==> src/rtl/hwpe_stream_deserialize.sv <==
// ----------------------------------------------------------------------------
// hwpe_stream_deserialize
//
// Splits one HWPE-Stream input into NB_OUT_STREAMS output streams in time.
// Packets go round-robin to the outputs, nb_contig_m1+1 contiguous packets per
// output before moving to the next one. This is the receive-side twin of the
// stream serializer: a serializer/deserializer pair driven by the same control
// values restores the original per-lane split.
//
// Optional feature macro: HWPE_STREAM_DESERIALIZE_OUT_REG_EN
//   defined   -> one-entry register per output (1-cycle latency; output valid
//                no longer depends combinationally on input valid)
//   undefined -> purely combinational datapath (0-cycle latency)
//
// Ports
//   clk_i, rst_i             clock, synchronous active-high reset
//   clear_i                  synchronous soft clear of all state
//   ctrl_clear_serdes_state  reload selection from ctrl_first_stream
//   ctrl_first_stream        first output after a serdes-state clear
//   ctrl_nb_contig_m1        contiguous packets per output minus one (live)
//   push_valid/ready/data/strb   input stream (sink)
//   pop_valid/ready/data/strb    output streams (source), one lane per output
// ----------------------------------------------------------------------------
module hwpe_stream_deserialize #(
  parameter int unsigned NB_OUT_STREAMS = 2,
  parameter int unsigned CONTIG_LIMIT   = 1024,
  parameter int unsigned DATA_WIDTH     = 32
) (
  input  logic                                         clk_i,
  input  logic                                         rst_i,
  input  logic                                         clear_i,

  input  logic                                         ctrl_clear_serdes_state,
  input  logic [9:0]                                   ctrl_first_stream,
  input  logic [$clog2(CONTIG_LIMIT)-1:0]              ctrl_nb_contig_m1,

  input  logic                                         push_valid,
  output logic                                         push_ready,
  input  logic [DATA_WIDTH-1:0]                        push_data,
  input  logic [DATA_WIDTH/8-1:0]                      push_strb,

  output logic [NB_OUT_STREAMS-1:0]                    pop_valid,
  input  logic [NB_OUT_STREAMS-1:0]                    pop_ready,
  output logic [NB_OUT_STREAMS-1:0][DATA_WIDTH-1:0]    pop_data,
  output logic [NB_OUT_STREAMS-1:0][DATA_WIDTH/8-1:0]  pop_strb
);

  localparam int unsigned SW = $clog2(NB_OUT_STREAMS);
  localparam int unsigned CW = $clog2(CONTIG_LIMIT);

  logic [SW-1:0] stream_cnt_q, stream_cnt_d;
  logic [CW-1:0] contig_cnt_q, contig_cnt_d;
  logic          push_hs;
  logic          first_ok;

  assign push_hs  = push_valid & push_ready;
  // An out-of-range first_stream falls back to output 0.
  assign first_ok = ({22'd0, ctrl_first_stream} < NB_OUT_STREAMS);

  // A serdes-state clear wins over a same-cycle handshake: the packet still
  // goes to the old selection (datapath uses the _q values), but its counter
  // advance is dropped.
  always_comb begin
    stream_cnt_d = stream_cnt_q;
    contig_cnt_d = contig_cnt_q;
    if (ctrl_clear_serdes_state) begin
      stream_cnt_d = first_ok ? ctrl_first_stream[SW-1:0] : '0;
      contig_cnt_d = '0;
    end else if (push_hs) begin
      // nb_contig_m1 is compared live, so lowering it mid-burst ends the
      // burst on the next handshake.
      if (contig_cnt_q < ctrl_nb_contig_m1) begin
        contig_cnt_d = contig_cnt_q + CW'(1);
      end else begin
        contig_cnt_d = '0;
        stream_cnt_d = (stream_cnt_q == SW'(NB_OUT_STREAMS-1)) ? '0
                                                                : stream_cnt_q + SW'(1);
      end
    end
  end

  always_ff @(posedge clk_i) begin
    if (rst_i || clear_i) begin
      stream_cnt_q <= '0;
      contig_cnt_q <= '0;
    end else begin
      stream_cnt_q <= stream_cnt_d;
      contig_cnt_q <= contig_cnt_d;
    end
  end

`ifdef HWPE_STREAM_DESERIALIZE_OUT_REG_EN

  logic [NB_OUT_STREAMS-1:0]                   valid_q;
  logic [NB_OUT_STREAMS-1:0][DATA_WIDTH-1:0]   data_q;
  logic [NB_OUT_STREAMS-1:0][DATA_WIDTH/8-1:0] strb_q;

  // Load has priority over drain so a back-to-back refill keeps valid high.
  always_ff @(posedge clk_i) begin
    if (rst_i || clear_i) begin
      valid_q <= '0;
    end else begin
      for (int i = 0; i < NB_OUT_STREAMS; i++) begin
        if (push_hs && (stream_cnt_q == SW'(i))) begin
          valid_q[i] <= 1'b1;
        end else if (pop_ready[i]) begin
          valid_q[i] <= 1'b0;
        end
      end
    end
  end

  // Payload needs no reset; it is only observed while valid_q is set.
  always_ff @(posedge clk_i) begin
    for (int i = 0; i < NB_OUT_STREAMS; i++) begin
      if (push_hs && (stream_cnt_q == SW'(i))) begin
        data_q[i] <= push_data;
        strb_q[i] <= push_strb;
      end
    end
  end

  assign push_ready = ~valid_q[stream_cnt_q] | pop_ready[stream_cnt_q];
  assign pop_valid  = valid_q;
  assign pop_data   = data_q;
  assign pop_strb   = strb_q;

`else

  assign push_ready = pop_ready[stream_cnt_q];

  always_comb begin
    pop_valid = '0;
    pop_data  = '0;
    pop_strb  = '0;
    for (int i = 0; i < NB_OUT_STREAMS; i++) begin
      pop_valid[i] = push_valid & (stream_cnt_q == SW'(i));
      pop_data[i]  = push_data;
      pop_strb[i]  = push_strb;
    end
  end

`endif

endmodule
==> config.mk <==
export PLATFORM = ihp-sg13g2
export DESIGN_NAME = hwpe_stream_deserialize
export DESIGN_NICKNAME = d
export VERILOG_FILES = /design/src/rtl/hwpe_stream_deserialize.sv
export SDC_FILE = /design/constraint.sdc
export NUM_CORES = 1
export LEC_CHECK = 0
export BUFFER_PORTS_ARGS = -buffer_cell sg13g2_buf_2
export CORE_MARGIN = 20
export CORE_UTILIZATION = 30
export CTS_CLUSTER_DIAMETER = 40
export DETAILED_ROUTE_END_ITERATION = 12
export HOLD_SLACK_MARGIN = 0.15
export PLACE_DENSITY_LB_ADDON = 0.05
export SLEW_MARGIN = 30
export SYNTH_ARGS = -nofsm -noshare
export SYNTH_HDL_FRONTEND = slang
export SYNTH_SLANG_ARGS = --single-unit
==> constraint.sdc <==
create_clock -name clk_i -period 1.5 [get_ports clk_i]
set_clock_uncertainty 0.15 [all_clocks]
set_input_delay 0.075 -clock clk_i [delete_from_list [all_inputs] [get_ports clk_i]]
set_output_delay 0.075 -clock clk_i [all_outputs]
set_load 0.005 [all_outputs]
==> impl_metrics.json, run 1 <==
{
  "run_status": "finished clean",
  "wl_metal4_um": 11,
  "final_max_slew_viol_count": 0,
  "share_comb_of_total_power_pct": 21.7,
  "final_common_cell": "dlygate4sd3_1",
  "core-area_um2": 6020,
  "yosys_warnings": 1,
  "critical_path.startpoint_type": "primary input",
  "die_height_um": 120,
  "initial_drc_count": 35,
  "worst_setup_path_end_kind": "register",
  "grt_pass1_vias": 1042,
  "drt-wirelength-per-cell_um": 27.6,
  "placedCellCount": 138,
  "pin_count_of_the_biggest_net_entering_global_routing": 7,
  "syn_inst": 168,
  "antenna_found_initial": 0,
  "port-buffer-count": 29,
  "effective_utilization_at_floorplan_pct": 31.9,
  "final.period_utilization_pct": 95.0,
  "num_vias": 908,
  "largest_family_of_logic_cells_by_synthesized_area": "buffers and inverters",
  "clk_pin_slew_worst_paths_ps": 40,
  "clkPwrFrac_pct": 20.9,
  "antenna_left": 0,
  "power.total_mw": 0.694,
  "worst_hold_path_type": "register to register",
  "tritoncts.num_buffers": 3,
  "cts_tree": "built",
  "clockRootBuffer": "buf_4",
  "worstSkewPairLatency_ps": 170,
  "insertedDiodeCount": 0,
  "detailedPlacementHpwl_um": 2910,
  "period_needed_ps": 1420,
  "gp_congestion": 0.472,
  "ys_ff_latch": 11,
  "max-clock-path-buffers": 2,
  "synthSimpleGateAreaFrac_pct": 25.7,
  "cts.sinks": 11,
  "global_route.overflow_total": 0,
  "number_of_max_fanout_violations_in_the_final_report": 0,
  "finish.cell_count_without_fillers": 188,
  "p_sw_mw": 0.123,
  "top_level_ports": 138,
  "power_report.internal_total_mw": 0.570,
  "clock.fmax_mhz": 702,
  "seq_area_frac_synth_pct": 28.0,
  "rsz0062_at_grt": "no",
  "placementRows": 20,
  "area.growth.synth_to_final_pct": 31.9,
  "leakage_dissipation_nw": 234,
  "yosysUniqueCellTypes": 29,
  "postSynthAreaPerCell_um2": 11.4,
  "switching_share_pct": 17.7,
  "worst_slew_margin_rel_pct": 93.5,
  "maxUsedRoutingLayer": "Metal4",
  "most-common-layout-cells": "dlygate4sd3_1, buf_2, nor2_1",
  "tapcell.inserted": 0,
  "synth_area_um2": 1920,
  "fin_util_pct": 42.1,
  "max_cap_violations": 0,
  "final_nets": 252,
  "setup_total_negative_slack_ps": 0,
  "detailroute.wirelength.metal3_um": 1870,
  "max_slew.worst_pin.slew_ps": 162,
  "hold_violation_count_in_the_final_report": 0,
  "grt_pass1_wl_um": 7510,
  "powerDensity_nw_per_um2": 274,
  "critPathMaxFanout": 4,
  "synth_compound_area_share_pct": 6.99,
  "criticalPathCategory": "primary input to register",
  "post_drt_via_cell_ratio": 4.83,
  "synth_xor_area_share_pct": 6.80,
  "detailedRoute.firstPassIterationCount": 3,
  "die-area_um2": 14400,
  "die_width_um": 120,
  "worst_ep_required_time_ps": 1390,
  "grt.total_usage_pct": 4.95,
  "drc_errors": 0,
  "cts-htree-levels": 1,
  "final_setup_violations": 0,
  "cp_data_arrival_time_ps": 1320,
  "drt-total-wl_um": 5180,
  "layout-drive-gt1-share_pct": 20.7,
  "pwr-share-seq_pct": 57.4,
  "synth.area.mux_share_pct": 1.04,
  "synth_top_flop_cell": "dfrbpq_1",
  "worst_ir_drop_vdd_uv": 1370,
  "wirelength_metal2_um": 3300
}
-- path summary, 6_finish.rpt --
kind / startpoint / end / slack, ps / depth (start not counted)
worst max register to register: contig_cnt_q[1]$_SDFFE_PP0P_ / contig_cnt_q[4]$_SDFFE_PP0P_ / 130 / 7
worst min register to register: contig_cnt_q[9]$_SDFFE_PP0P_ / contig_cnt_q[9]$_SDFFE_PP0P_ / 150 / 2
worst max-delay path: ctrl_clear_serdes_state / stream_cnt_q$_SDFFE_PP0P_ / 80 / 8
worst min-delay path: contig_cnt_q[9]$_SDFFE_PP0P_ / contig_cnt_q[9]$_SDFFE_PP0P_ / 150 / 2
-- power by group through the flow --
stage | combinational [mW] | sequential [mW] | clock [mW]
floorplan | 0.0765 | 0.403 | 0
global placement | 0.0616 | 0.404 | 0
detailed placement | 0.0617 | 0.404 | 0
CTS | 0.151 | 0.398 | 0.155
global route | 0.165 | 0.397 | 0.167
finish | 0.151 | 0.398 | 0.145
-- cells in the mapped netlist (4+ instances only) --
library cell | number | area [um^2]
inv_1 | 4 | 21.8
a21oi_1 | 5 | 45.4
nor2_1 | 15 | 109
nand3_1 | 4 | 36.3
dfrbpq_1 | 11 | 539
nand4_1 | 4 | 43.5
nand2_1 | 5 | 36.3
xnor2_1 | 6 | 87.1
nor2b_1 | 9 | 81.6
buf_1 | 72 | 523
nand2b_1 | 6 | 54.4
o21ai_1 | 4 | 36.3
-- through the flow --
step / area, um^2 / setup WS [ps] / hold WS, ps
2_1_floorplan: 1990 / 220 / 53.5
3_3_place_gp: 1740 / 101 / 0.0273
3_5_place_dp: 1740 / 60.9 / 0.0273
4_1_cts: 2520 / 3.93 / 162
5_1_grt: 2530 / 2.49 / 178
6_report: 2530 / 75.5 / 152
-- state kept, by name, summed over array words and instances (netlist names) --
name / flops
contig_cnt_q: 10
stream_cnt_q: 1
-- layout make-up --
class / count / area, um^2
clock buffers: 3 / 43.5
clock inverters: 1 / 5.44
fillers: 400 / 3490
inverters: 6 / 50.8
multi-input cells: 77 / 778
flip-flops and latches: 11 / 539
tie cells: 11 / 79.8
repair buffers: 79 / 1040
-- worst max-delay path: stages --
cell and delay (ps):
dlygate4sd3_1 340, buf_2 90, nand4_1 90, or4_1 160, dlygate4sd3_1 380, a21oi_1 70, o21ai_1 60, o21ai_1 40
-- timing repair --
| action | in CTS | in global routing |
|---|---|---|
| setup endpoints to repair | 0 | 10 |
| hold buffers | 45 | 1 |
| setup buffers | 0 | 1 |
| gates resized for setup | 0 | 2 |
| endpoints found under the hold margin | 78 | 1 |
-- routing by layer --
metal / GRT usage [%] / vias up
Metal5: 0 / -
Metal4: 0.0672 / 0
Metal1: - / 508
Metal3: 6.43 / 6
Metal2: 14.4 / 394
-- kinds of logic (layout without fill, tap and decap cells) --
family	Yosys count	after routing
flops	11	11
buf+inv	79	89
simple gates	54	54
mux	1	1
xor+xnor	9	9
compound gates	13	13
other cells	1	11
(Power assumes the default switching activity.)
==> inputs of run 2 (changes only) <==
--- a/config.mk
+++ b/config.mk
@@ -6,8 +6,10 @@
 export NUM_CORES = 1
 export LEC_CHECK = 0
 export BUFFER_PORTS_ARGS = -buffer_cell sg13g2_buf_2
+export CELL_PAD_IN_SITES_DETAIL_PLACEMENT = 1
+export CELL_PAD_IN_SITES_GLOBAL_PLACEMENT = 1
 export CORE_MARGIN = 20
-export CORE_UTILIZATION = 30
+export CORE_UTILIZATION = 21
 export CTS_CLUSTER_DIAMETER = 40
 export DETAILED_ROUTE_END_ITERATION = 12
 export HOLD_SLACK_MARGIN = 0.15
==> constraint.sdc (replaced) <==
create_clock -name clk_i -period 1.3 [get_ports clk_i]
set_clock_uncertainty 0.15 [all_clocks]
set_input_delay 0.065 -clock clk_i [delete_from_list [all_inputs] [get_ports clk_i]]
set_output_delay 0.065 -clock clk_i [all_outputs]
set_load 0.005 [all_outputs]
==> impl_metrics.json, run 2 (synthesis results as in run 1) <==
{
  "violations_in_the_final_reports": "negative setup slack",
  "final_common_cell": "dlygate4sd3_1",
  "worst_ir_drop_vdd_uv": 2510,
  "tritoncts.num_buffers": 3,
  "placedCellCount": 146,
  "pre_cts_slack_ps": -85.6,
  "clk_pin_slew_worst_paths_ps": 50,
  "top_level_ports": 138,
  "core-area_um2": 8620,
  "global_route.overflow_total": 0,
  "final_nets": 266,
  "hold_path_depth": 6,
  "worstSkewPairLatency_ps": 170,
  "post-route-worst-setup-slack_ps": -23.3,
  "effective_utilization_at_floorplan_pct": 22.3,
  "tapcell.inserted": 0,
  "number_of_max_fanout_violations_in_the_final_report": 0,
  "detailedRoute.firstPassIterationCount": 2,
  "cts.sinks": 11,
  "final_max_slew_viol_count": 0,
  "worst_ep_required_time_ps": 1200,
  "clockRootBuffer": "buf_4",
  "die_width_um": 136,
  "area.growth.synth_to_final_pct": 41.5,
  "initial_drc_count": 32,
  "hold_violation_count_in_the_final_report": 0,
  "port-buffer-count": 29,
  "layout-drive-gt1-share_pct": 22.3,
  "clock.fmax_mhz": 756,
  "max_cap_violations": 0,
  "die-area_um2": 18400,
  "reg.largest.list": "contig_cnt_q: 10 flops, stream_cnt_q: 1 flops",
  "largest_stage_delay_on_the_critical_path_ps": 360,
  "final.fill_count": 633,
  "criticalPathCategory": "primary input to register",
  "path_common_cell": "o21ai_1",
  "run_status": "finished with violations",
  "cp_data_arrival_time_ps": 1220,
  "finish.cell_count_without_fillers": 202,
  "final.period_utilization_pct": 102,
  "drc_errors": 0,
  "cpLargestDelayFamily": "simple AND/OR/NAND/NOR gates",
  "clkPwrFrac_pct": 21.2,
  "grt_pass1_wl_um": 8160,
  "grt.total_usage_pct": 4.24,
  "worst-path-stages": 8,
  "pin_count_of_the_biggest_net_entering_global_routing": 7,
  "antenna_found_initial": 0,
  "drt-wirelength-per-cell_um": 30.5,
  "max_slew.worst_pin.slew_ps": 175,
  "antenna_left": 0,
  "p_sw_mw": 0.156,
  "worst_slew_margin_rel_pct": 93.0,
  "grt_pass1_vias": 1058,
  "register_area_um2": 544,
  "critPathBufInv": 2,
  "most-common-layout-cells": "dlygate4sd3_1, buf_2, nor2_1",
  "insertedDiodeCount": 0,
  "period_needed_ps": 1320,
  "worst_hold_path_type": "primary input to register",
  "cts-htree-levels": 1,
  "detailedPlacementHpwl_um": 3230,
  "placementRows": 24,
  "switching_share_pct": 18.8,
  "max-clock-path-buffers": 2,
  "critPathMaxFanout": 1,
  "worst_hold_slack_ps": 144,
  "powerDensity_nw_per_um2": 305,
  "post_drt_via_cell_ratio": 4.73,
  "final_setup_violations": 1,
  "num_vias": 955,
  "share_comb_of_total_power_pct": 23.3,
  "rsz0062_at_grt": "yes",
  "largest_register_ff_count": 10,
  "gp_congestion": 0.469,
  "critical_path.startpoint_type": "primary input",
  "drt-total-wl_um": 6160,
  "cp_cell_sequence": "dlygate4sd3_1 -> buf_2 -> nor4_1 -> nand4_1 -> or4_1 -> a21oi_1 -> o21ai_1 -> o21ai_1",
  "regMostFlops": "contig_cnt_q",
  "pwr-share-seq_pct": 55.5,
  "cts_tree": "built",
  "crit_slowest_cell": "dlygate4sd3_1",
  "die_height_um": 136,
  "multiInputGateArea_um2": 795,
  "leakage_dissipation_nw": 374,
  "worst-r2r-cell-count": 7,
  "worst_setup_path_end_kind": "register",
  "power_report.internal_total_mw": 0.672
}
==> run 2: changes by cell type in the layout (fill, tap and decap cells not counted), sizes merged <==
cell         change
buf              +8
dlygate4sd3      +6
==> run 2: through the flow <==
stage | power, mW | area (um^2) | TNS [ps] | utilization [%]
2_1_floorplan | 0.554 | 1990 | 0 | -
3_3_place_gp | 0.542 | 1800 | -408 | 20.9
3_5_place_dp | 0.542 | 1800 | -738 | 20.9
4_1_cts | 0.838 | 2690 | 0 | 31.2
5_1_grt | 0.871 | 2720 | -711 | 31.5
6_report | 0.829 | 2720 | -23.3 | 31.5
==> run 2: path summary, 6_finish.rpt <==
check                                from  slack [ps]                      endpoint
max                  ctrl_first_stream[9]         -20     stream_cnt_q$_SDFFE_PP0P_
min                            push_valid         140  contig_cnt_q[3]$_SDFFE_PP0P_
max reg2reg  contig_cnt_q[1]$_SDFFE_PP0P_          20     stream_cnt_q$_SDFFE_PP0P_
min reg2reg  contig_cnt_q[9]$_SDFFE_PP0P_         170  contig_cnt_q[9]$_SDFFE_PP0P_
==> run 2: repair_timing <==
action / 4_1_cts / 5_1_grt
resized for setup: 3 / 3
hold buffers: 50 / 1
endpoints found under the hold margin: 83 / 1
pin swaps: 6 / 2
setup endpoints to repair: 11 / 11
setup buffers: 2 / 0
==> run 2: worst min-delay path, delay by kind of cell <==
family / cells / cell delay [ps]
xor gates and xnor gates: 1 / 70
buffers and inverters: 2 / 170
and+or+nand+nor: 3 / 140
==> run 2: area by class of cell <==
cell class,instances,share of cell area (%)
clock buffer,3,1.60
multi-input combinational,77,29.2
clock inverter,1,0.200
inverter,6,1.87
timing repair buffer,93,44.2
sequential,11,20.0
tie,11,2.94
==> run 2: power groups by stage <==
stage	sequential, mW	combinational (mW)	clock, mW
after detailed placement	0.466	0.0765	0
final	0.460	0.193	0.175
after CTS	0.459	0.191	0.189
after floorplan	0.465	0.0883	0
after global routing	0.459	0.211	0.202
after global placement	0.466	0.0764	0
==> run 2: routing by layer <==
layer   vias to the layer above  GRT usage, %  routed length (um)
Metal1                      534             -                   -
Metal2                      406          9.45                2870
Metal3                       15          7.55                3240
Metal4                        0         0.182                  52
Metal5                        -             0                   0
